--- config.mk ---
export PLATFORM = asap7
export DESIGN_NAME = ir_sequencer
export DESIGN_NICKNAME = d
export VERILOG_FILES = /design/src/rtl/ir_sequencer.sv
export SDC_FILE = /design/constraint.sdc
export NUM_CORES = 1
export LEC_CHECK = 0
export ABC_AREA = 1
export BUFFER_PORTS_ARGS = -buffer_cell BUFx4_ASAP7_75t_R
export CAP_MARGIN = 30
export CORE_ASPECT_RATIO = 1.2
export CORE_MARGIN = 1.5
export CORE_UTILIZATION = 40
export CORNER = TC
export CTS_BUF_LIST = BUFx16f_ASAP7_75t_R
export DETAILED_ROUTE_END_ITERATION = 12
export PLACE_DENSITY_LB_ADDON = 0.3
export SLEW_MARGIN = 40
export SYNTH_ARGS = -nofsm -noshare
export SYNTH_HDL_FRONTEND = slang
export SYNTH_SLANG_ARGS = --single-unit
--- constraint.sdc ---
# times in ps, capacitances in fF
create_clock -name clk -period 660 [get_ports clk]
set_input_delay 99 -clock clk [delete_from_list [all_inputs] [get_ports clk]]
set_output_delay 99 -clock clk [all_outputs]
set_load 0.5 [all_outputs]
--- src/rtl/ir_sequencer.sv ---
// Fetch/execute sequencer driving the instruction register's load and bus-enable pins,
// the PC fetch strobes and the microcode ROM address.
module ir_sequencer #(
    parameter int TMAX = 7
) (
    input  logic        clk,
    input  logic        reset,
    input  logic        stall,
    input  logic        halt_req,
    input  logic        u_end,
    input  logic [1:0]  u_imm_sel,
    input  logic [15:0] ir_value,
    output logic        ir_load,
    output logic        ir_enl,
    output logic        ir_enh,
    output logic        pc_to_ar,
    output logic        pc_inc,
    output logic [2:0]  tstate,
    output logic [10:0] uaddr,
    output logic        halted,
    output logic        overrun,
    output logic [15:0] instr_count
);

    typedef enum logic [1:0] {FETCH0, FETCH1, EXEC, HALTED} state_t;

    localparam logic [2:0] TLAST = 3'(TMAX);

    state_t      state;
    logic [2:0]  tstate_q;
    logic [15:0] count_q;
    logic        overrun_q;
    logic        retire;
    logic        unused_ir_low;

    // An instruction ends on its own u_end or is cut off at the last T-state.
    assign retire = (state == EXEC) && (u_end || (tstate_q == TLAST));

    always_ff @(posedge clk) begin
        if (reset) begin
            state     <= FETCH0;
            tstate_q  <= 3'd0;
            count_q   <= 16'd0;
            overrun_q <= 1'b0;
        end else if (!stall) begin
            case (state)
                FETCH0: begin
                    state    <= FETCH1;
                    tstate_q <= 3'd1;
                end
                FETCH1: begin
                    state    <= EXEC;
                    tstate_q <= 3'd2;
                end
                EXEC: begin
                    if (tstate_q == TLAST && !u_end) begin
                        overrun_q <= 1'b1;
                    end
                    if (retire) begin
                        count_q  <= count_q + 16'd1;
                        tstate_q <= 3'd0;
                        state    <= halt_req ? HALTED : FETCH0;
                    end else begin
                        tstate_q <= tstate_q + 3'd1;
                    end
                end
                HALTED: begin
                    tstate_q <= 3'd0;
                    if (!halt_req) begin
                        state <= FETCH0;
                    end
                end
                default: begin
                    state    <= FETCH0;
                    tstate_q <= 3'd0;
                end
            endcase
        end
    end

    // Strobes are decoded from registered state and suppressed for the whole stalled cycle.
    always_comb begin
        ir_load  = 1'b0;
        ir_enl   = 1'b0;
        ir_enh   = 1'b0;
        pc_to_ar = 1'b0;
        pc_inc   = 1'b0;
        if (!stall) begin
            case (state)
                FETCH0: begin
                    pc_to_ar = 1'b1;
                    pc_inc   = 1'b1;
                end
                FETCH1: ir_load = 1'b1;
                EXEC: begin
                    ir_enl = (u_imm_sel == 2'b01);
                    ir_enh = (u_imm_sel == 2'b10);
                end
                default: ;
            endcase
        end
    end

    assign unused_ir_low = ^ir_value[7:0];
    assign tstate        = tstate_q;
    assign uaddr         = {ir_value[15:8], tstate_q};
    assign halted        = (state == HALTED);
    assign overrun       = overrun_q;
    assign instr_count   = count_q;

endmodule

Yosys cells after proc, flatten, opt, wreduce, memory -nomap -nowiden. Cells that the tools add are included.

Register bits: 22. Input bits: 23.

Add/subtract/negate cells: 2. Equal/unequal tests: 8. Muxes and demuxes: 14. Bitwise logic cells: 1. Reductions and logical operators: 8.

Operators with widths (count): $add 16x1->16 const B (1); $pmux 3 s4 (1); $reduce_and 3->1 (3); $mux 1 (8); $pmux 2 s4 (1); $eq 2x2->1 const B (3); $mux 2 (3); $eq 2x1->1 const B (2); $ne 2x2->1 const B (2); $add 3x1->3 const B (1); $eq 3x3->1 const B (1); $mux 3 (1); $logic_and 1x1->1 (2); $logic_not 2->1 (1); $logic_not 1->1 (1); $logic_or 1x1->1 (1); $not 1->1 (1).

Logic depth before layout (Yosys ltp). Gate-level depths: netlist of run 1.

Depth after elaboration: 5. Depth in mapped cells: 7.

Least setup slack after synthesis of run 1. OpenSTA, ideal clock, no wires.

Path kind: input port to output port. Start: in stall. End: out ir_enh. Arrival time: 172.3 ps. Data required time: 561.0 ps. Path slack: 388.7 ps. Cell stages on the path: 4. Cells stage by stage: INVx2 -> NAND3x2 -> INVx1 -> AND3x1.

Cells in the longest elaborated chain, start to end: 1.

RTL lines: from (decl) (RTL line 8) `input logic stall,`; $mux 1 (RTL line 88) `if (!stall) begin`; to (decl) (RTL line 15) `output logic ir_enh,`.

Every way passes these cells.

Worst setup path after layout of run 1.
Start: in stall. End: out ir_enl.

Cells in the longest elaborated chain, start to end: 1.

RTL lines: $mux 1 (RTL line 88); to (decl) (RTL line 14) `output logic ir_enl,`.

Every way passes these cells.

==> results of run 1 <==
through the flow:
stage | hold slack [ps] | utilization | total power [mW]
final | 53.9 | 0.532 | 0.0989
after global placement | 53.5 | 0.510 | 0.0530
after global routing | 58.1 | 0.532 | 0.101
after floorplan | 51.9 | - | 0.0504
after CTS | 54.1 | 0.532 | 0.0996
after detailed placement | 54.0 | 0.510 | 0.0531
report_power, final:
| part | total, mW | switching (mW) | internal, mW |
|---|---|---|---|
| clock network | 0.0468 | 0.0150 | 0.0319 |
| logic | 0.0101 | 0.00499 | 0.00507 |
| registers | 0.0420 | 0.00114 | 0.0408 |
| total | 0.0989 | 0.0211 | 0.0778 |
registers in the layout (all words and copies together) (netlist names):
| register | count |
|---|---|
| instr_count | 16 |
| state | 2 |
| tstate | 3 |
| overrun | 1 |
metal layers:
| layer | vias to the layer above | wire length, µm | track usage |
|---|---|---|---|
| M1 | 566 | - | - |
| M2 | 689 | 127 | 0.0863 |
| M3 | 57 | 181 | 0.0984 |
| M4 | 32 | 37 | 0.0224 |
| M5 | 0 | 14 | 0.0170 |
| M6 | 0 | 0 | 0 |
| M7 | - | 0 | 0 |
worst max-delay path, cell delays in order:
cell and delay (ps):
BUFx4 25, INVx2 22, NAND3x2 21, INVx1 17
AND3x1 25, BUFx4 23
worst max-delay path by stage:
stage                     startpoint  endpoint  slack, ps  depth (start not counted)
after global placement         stall    ir_enh        327                          6
final                          stall    ir_enl        327                          6
after global routing           stall    ir_enh        319                          6
after detailed placement       stall    ir_enl        326                          6
after CTS                      stall    ir_enl        326                          6
after floorplan                stall    ir_enh        389                          4
cells in the final DEF, fill, tap and decap left out, drive strengths merged:
master,synthesis,layout
OR5,1,1
NOR3,1,1
OR2,1,1
OAI21,8,8
NOR2,24,24
NAND3,6,6
AND3,9,9
BUF,14,38
DFFHQN,22,22
AND4,1,1
OR3,1,1
NAND2,13,13
AO21,9,9
AND2,9,9
INV,30,31
OR4,1,1
OA21,7,7
AOI21,11,11
cells by family after synthesis:
group,after synthesis
AOI/OAI and AO/OA,35
DFF,22
buffers and inverters,44
and+or+nand+nor,67
cell type report:
type                            count  area, µm²  area share
Clock inverter                      1     0.0583     0.00236
Sequential cell                    22       6.42       0.259
Inverter                           30       1.40      0.0566
Tap cell                           54       1.57      0.0637
Multi-Input combinational cell    102       10.7       0.435
Timing Repair Buffer               35       3.57       0.144
Clock buffer                        3      0.962      0.0389
==> metrics.yaml, run 1 <==
fin_nets: 217
yosys.cell_count.top_type: "INVx1"
crit_required_ps: 561
core_area_um2: 46.5
syn_area_um2: 19.6
ff2ff_setup_slack_ps: 400
r2r_end: "instr_count[8]$_SDFFE_PP0P_"
min_from: "overrun$_SDFFE_PP0P_"
path_clk_slew_ps: 11
firstDrtPassIters: 2
setup_slack_ps: 327
pre_cts_ws_ps: 326
design_area_um2: 24.7
initial_core_util: 0.422
grt-ovfl-total: 0
startpoint_type: "input pin"
num_rows: 27
avgSynthCellArea_um2: 0.117
fmax_ghz: 3.00
yosysTopAreaCell: "DFFHQNx1"
cts_sinks: 22
report.final.slew_viol_count: 0
rr_worst_depth: 6
end_kind: "primary output"
dp.cells: 243
tns_ps: 0
dp_hpwl_um: 299
cts_buffer_depth: 2
powerDensity_mw_per_mm2: 4000
finalWirelength_um: 360
slew_headroom: 0.514
cts_setup_buffers: 0
synth_comb_area_leader: "simple AND/OR/NAND/NOR gates"
outcome: "complete, no violations"
wl_per_cell_um: 1.46
placed_area_um2: 23.7
drive_above_1_share: 0.368
cts_tree: "done"
holdPathStages: 1
viasPerCell: 5.44
track_usage: 0.0462
finalCritPeriodShare: 0.505
first_iter_violations: 26
ir_drop_mv: 1.39
die_w_um: 9.39
clk_latency_ps: 36
period_minus_slack_ps: 333
reg2reg_from: "state[1]$_SDFFE_PP0P_"
hold_class: "flop to flop"
io_buffers: 35
ys_ff_latch: 22
die-height_um: 10.7
critical_path_arrival_ps: 234
synth_cells: 168
grt_max_degree: 16
drcViolationCount: 0
syn2layout_area_growth_pct: 26.3
io_pins: 60
worst_slew_pin_slew_ps: 156
dieArea_um2: 100
synth_compound_area_frac: 0.190
synth-main-ff-cell: "DFFHQNx1"
num_vias: 1344
insertedDiodeCount: 0
antenna_left: 0
rsz0062_at_grt: "false"
syn-num-nets: 191
place.gp.congestion: 0.505
hold_viol_final: 0
grt_pass1_wl_um: 608
crit_path_max_fanout: 7
fin_cells: 247
fillCellCount: 262
ys_seq_area_frac: 0.328
cts_root_buffer: "BUFx16f"
synth-xor-area-share: 0
p_leak_nw: 24.1
netlist_top_cells_count: "INVx1, DFFHQNx1, NOR2x1"
async_reset_ff_frac: 0
yosys.area_share.simple: 0.359
ys_types: 24
yosys.area_share.adder: 0
ctsHoldBuffers: 0
cts_repair_resize_count: 0
cap_violations: 0
path_class: "input pin to primary output"
yosysTopAreaCellShare: 0.328
min_to: "overrun$_SDFFE_PP0P_"
grt_pass1_vias: 1376
ys_warn_count: 1
synthTopCellsByArea: "DFFHQNx1, NOR2x1, AOI21x1"
cts-htree-levels: 1
setup_violations: 0
final.setup_skew_ps: 1.35
cts_buffers: 3
(Power assumes the default switching activity.)
==> inputs of run 2 (changes only) <==
==> constraint.sdc (replaced) <==
# times in ps, capacitances in fF
create_clock -name clk -period 289 [get_ports clk]
set_input_delay 43.35 -clock clk [delete_from_list [all_inputs] [get_ports clk]]
set_output_delay 43.35 -clock clk [all_outputs]
set_load 0.5 [all_outputs]
==> metrics.yaml, run 2 (synthesis results as in run 1) <==
cts_root_buffer: "BUFx16f"
slew_headroom: 0.806  # +0.292
core_area_um2: 46.5  # unchanged
cts_buffers: 3  # unchanged
tns_ps: 0  # unchanged
num_vias: 1342  # -0.15%
syn2layout_area_growth_pct: 26.9
hold_viol_final: 0  # unchanged
largest_reg_flops: 16  # unchanged
num_rows: 27  # unchanged
finalCritPeriodShare: 0.903
place.gp.congestion: 0.514  # +1.8%
first_iter_violations: 4  # -85%
final.setup_skew_ps: 1.57  # +0.225 ps
report.final.slew_viol_count: 0  # unchanged
fillCellCount: 246  # -6.1%
drcViolationCount: 0  # unchanged
rsz0062_at_grt: "false"
grt-ovfl-total: 0  # unchanged
layout_commonest_cell: "BUFx4"
cts_setup_buffers: 0  # unchanged
grt_pass1_vias: 1368  # -0.58%
cts-htree-levels: 1  # unchanged
firstDrtPassIters: 2  # unchanged
cap_violations: 0  # unchanged
fin_nets: 219  # +0.92%
critical_path_arrival_ps: 285  # +50 ps
hold_class: "input pin to flop"
end_kind: "flop"
die-height_um: 10.7  # unchanged
io_pins: 60  # unchanged
initial_core_util: 0.422  # unchanged
period_minus_slack_ps: 261
antenna_left: 0  # unchanged
design_area_um2: 24.8  # +0.47%
grt_max_degree: 12  # -4
wl_per_cell_um: 1.47  # +0.70%
fmax_ghz: 3.83
startpoint_type: "flop"
mostFrequentLayoutCells: "BUFx4, INVx1, DFFHQNx1"
grt_pass1_wl_um: 615  # +1.2%
insertedDiodeCount: 0  # unchanged
path_common_cell: "NOR2x2"
placed_area_um2: 23.9  # +0.74%
path_clk_slew_ps: 10  # about the same
cts_buffer_depth: 2  # unchanged
crit_required_ps: 313  # -248 ps
cts_tree: "done"
clk_latency_ps: 36  # about the same
dieArea_um2: 100  # unchanged
crit_chain: "NOR2x2 -> AOI21x1 -> NOR2x2 -> NAND2x2 -> OR2x2 -> AND3x2"
ctsHoldBuffers: 0  # unchanged
cts_repair_resize_count: 0  # unchanged
path_class: "flop to flop"
viasPerCell: 5.41  # -0.55%
dp_hpwl_um: 308  # +3.1%
track_usage: 0.0474  # +0.00120
setup_violations: 0  # unchanged
crit_path_max_fanout: 8  # +1
cts_sinks: 22  # unchanged
drive_above_1_share: 0.371  # +0.00326
ir_drop_mv: 2.92  # +110%
p_leak_nw: 24.3  # +0.95%
worst_slew_pin_slew_ps: 62.1  # -93.5 ps
io_buffers: 35  # unchanged
critPathMaxStageDelay_ps: 70  # +44 ps
outcome: "complete, no violations"
finalWirelength_um: 364  # +1.1%
cpMaxStageDelayCell: "DFFHQNx1"
fin_util: 0.535  # +0.00251
ff2ff_setup_slack_ps: 28  # -373 ps
die_w_um: 9.39  # unchanged
powerDensity_mw_per_mm2: 8970  # +120%
==> run 2: layout make-up <==
| type | instances | area, µm² | area share |
|---|---|---|---|
| inverter | 30 | 1.40 | 0.0563 |
| sequential | 22 | 6.42 | 0.258 |
| timing repair buffer | 37 | 3.75 | 0.151 |
| clock buffer | 3 | 0.962 | 0.0387 |
| multi-input combinational | 102 | 10.7 | 0.433 |
| tap | 54 | 1.57 | 0.0634 |
==> run 2: through the flow <==
step	cells	setup WS [ps]	hold slack, ps	total power, mW
after floorplan	168	41.1	51.9	0.115
after global placement	245	26.1	53.5	0.121
after detailed placement	245	23.4	53.7	0.122
after CTS	248	27.6	32.0	0.225
after global routing	248	19.0	33.2	0.228
final	248	27.9	32.5	0.223
==> run 2: routing by layer <==
layer  global-route usage  up-vias  routed length (µm)
M7                      0        -                   0
M6                      0        0                   0
M5                 0.0178        0                  15
M4                 0.0155       32                  28
M3                  0.101       59                 183
M2                 0.0948      681                 137
M1                      -      570                   -
==> run 2: final timing paths <==
kind,start,end,cells after the start
setup / recovery,tstate[0]$_SDFFE_PP0N_,instr_count[8]$_SDFFE_PP0P_,6
hold / removal,reset,overrun$_SDFFE_PP0P_,2
setup reg to reg,tstate[0]$_SDFFE_PP0N_,instr_count[8]$_SDFFE_PP0P_,6
hold reg to reg,overrun$_SDFFE_PP0P_,overrun$_SDFFE_PP0P_,1
==> run 2: worst max-delay path: cells and delay by family, from the launching register on <==
family             cells  cell delay (ps)
DFF                    1               70
and+or+nand+nor        5              144
AOI/OAI and AO/OA      1               33
==> run 2: power by group <==
part / internal [mW] / total, mW / leakage (nW) / switching [mW]
Sequential: 0.0933 / 0.0956 / 4.83 / 0.00230
Clock: 0.0719 / 0.103 / 1.53 / 0.0315
Combinational: 0.0120 / 0.0238 / 18.0 / 0.0118
Total: 0.177 / 0.223 / 24.3 / 0.0457
==> inputs of run 3 (changes only) <==
==> constraint.sdc (replaced) <==
# times in ps, capacitances in fF
create_clock -name clk -period 274 [get_ports clk]
set_input_delay 41.1 -clock clk [delete_from_list [all_inputs] [get_ports clk]]
set_output_delay 41.1 -clock clk [all_outputs]
set_load 0.5 [all_outputs]
==> metrics.yaml, run 3 (synthesis results as in run 1) <==
crit_required_ps: 233  # -80 ps
powerDensity_mw_per_mm2: 9580  # +6.8%
layout_commonest_cell: "BUFx4"
regArea_um2: 6.42  # unchanged
dieArea_um2: 100  # unchanged
drcViolationCount: 0  # unchanged
fillCellCount: 253  # +2.8%
firstDrtPassIters: 2  # unchanged
finalWirelength_um: 371  # +1.9%
cts_tree: "done"
path_clk_slew_ps: 11  # about the same
startpoint_type: "flop"
antenna_left: 0  # unchanged
initial_core_util: 0.422  # unchanged
syn2layout_area_growth_pct: 28.1
crit_cells: 4  # -2
grt_max_degree: 13  # +1
io_buffers: 35  # unchanged
num_vias: 1388  # +3.4%
ff2ff_setup_slack_ps: 29  # about the same
mostFrequentLayoutCells: "BUFx4, INVx1, DFFHQNx1"
pre_cts_ws_ps: 20.0  # -3.40 ps
grt-ovfl-total: 0  # unchanged
num_rows: 27  # unchanged
drive_above_1_share: 0.381  # +0.00958
end_kind: "primary output"
fmax_ghz: 3.97
cts_buffers: 3  # unchanged
finalCritPeriodShare: 0.919
setup_slack_ps: 22.1  # -5.82 ps
crit_buf_inv: 2  # +2
io_pins: 60  # unchanged
crit_path_max_fanout: 5  # -3
fin_util: 0.540  # +0.00502
cts_setup_buffers: 0  # unchanged
outcome: "complete, no violations"
critPathMaxStageDelay_ps: 75  # +5 ps
cts_sinks: 22  # unchanged
cap_violations: 0  # unchanged
worst_slew_pin_slew_ps: 63.2  # +1.18 ps
r2r_end: "instr_count[14]$_SDFFE_PP0P_"
tns_ps: 0  # unchanged
first_iter_violations: 10  # +6
cts_repair_resize_count: 0  # unchanged
grt_pass1_vias: 1421  # +3.9%
hold_class: "input pin to flop"
wl_per_cell_um: 1.48  # +0.70%
reg2reg_from: "state[0]$_SDFFE_PP0P_"
p_leak_nw: 24.7  # +1.5%
hold_viol_final: 0  # unchanged
slew_headroom: 0.802  # -0.00368
report.final.slew_viol_count: 0  # unchanged
rr_worst_depth: 6  # unchanged
clk_latency_ps: 36  # about the same
place.gp.congestion: 0.506  # -1.7%
setup_violations: 0  # unchanged
crit_chain: "INVx1 -> NAND2x1 -> NOR2x1 -> BUFx4"
core_area_um2: 46.5  # unchanged
largest_reg_flops: 16  # unchanged
period_minus_slack_ps: 252
fin_nets: 221  # +0.91%
cpMaxStageDelayCell: "DFFHQNx1"
dp_hpwl_um: 315  # +2.1%
cts_root_buffer: "BUFx16f"
multi_input_area_um2: 10.7  # unchanged
critical_path_arrival_ps: 211  # -74 ps
insertedDiodeCount: 0  # unchanged
die_w_um: 9.39  # unchanged
die-height_um: 10.7  # unchanged
timing.critical_path.to: "ir_load"
grt_pass1_wl_um: 636  # +3.4%
track_usage: 0.0488  # +0.00145
final.setup_skew_ps: 1.51  # -0.0674 ps
viasPerCell: 5.53  # +2.2%
cpLargestDelayFamily: "flip-flops"
cts_buffer_depth: 2  # unchanged
ir_drop_mv: 3.24  # +11%
ctsHoldBuffers: 0  # unchanged
path_class: "flop to primary output"
rsz0062_at_grt: "false"
crit_start: "state[0]$_SDFFE_PP0P_"
cts-htree-levels: 1  # unchanged
## run 3: per-layer routing
metal | share of wire | GRT usage | routed length, µm
M6 | 0 | 0 | 0
M3 | 0.50 | 0.105 | 185
M7 | 0 | 0 | 0
M4 | 0.092 | 0.0216 | 34
M5 | 0.043 | 0.0178 | 16
M2 | 0.36 | 0.0921 | 135
## run 3: worst min path at each step
stage                                    start               endpoint  slack (ps)  cells past startpoint
after floorplan           overrun$_SDFFE_PP0P_   overrun$_SDFFE_PP0P_          52                      1
after global placement    overrun$_SDFFE_PP0P_   overrun$_SDFFE_PP0P_          54                      1
after detailed placement  overrun$_SDFFE_PP0P_   overrun$_SDFFE_PP0P_          54                      1
after CTS                                reset  state[1]$_SDFFE_PP0P_          30                      2
after global routing                     reset  state[1]$_SDFFE_PP0P_          30                      2
final                                    reset  state[1]$_SDFFE_PP0P_          30                      2
## run 3: where the power goes
part           internal [mW]  switching [mW]
clock network         0.0768          0.0371
logic                 0.0129          0.0126
registers             0.0983         0.00244
## run 3: cell type report
| cell class | instances | share of cell area |
|---|---|---|
| clock inverter | 1 | 0.00233 |
| tap | 54 | 0.0628 |
| clock buffer | 3 | 0.0384 |
| timing repair buffer | 39 | 0.156 |
| multi-input combinational | 102 | 0.428 |
| inverter | 30 | 0.0558 |
| sequential | 22 | 0.256 |
## run 3: per-stage QoR
stage	cell area (µm²)	cells	total power [mW]	hold WS (ps)
final	25.1	251	0.240	29.8
after global routing	25.1	251	0.246	30.5
after CTS	25.1	251	0.242	29.6
after detailed placement	24.1	247	0.129	53.6
after global placement	24.1	247	0.128	53.5
after floorplan	19.6	168	0.121	51.9
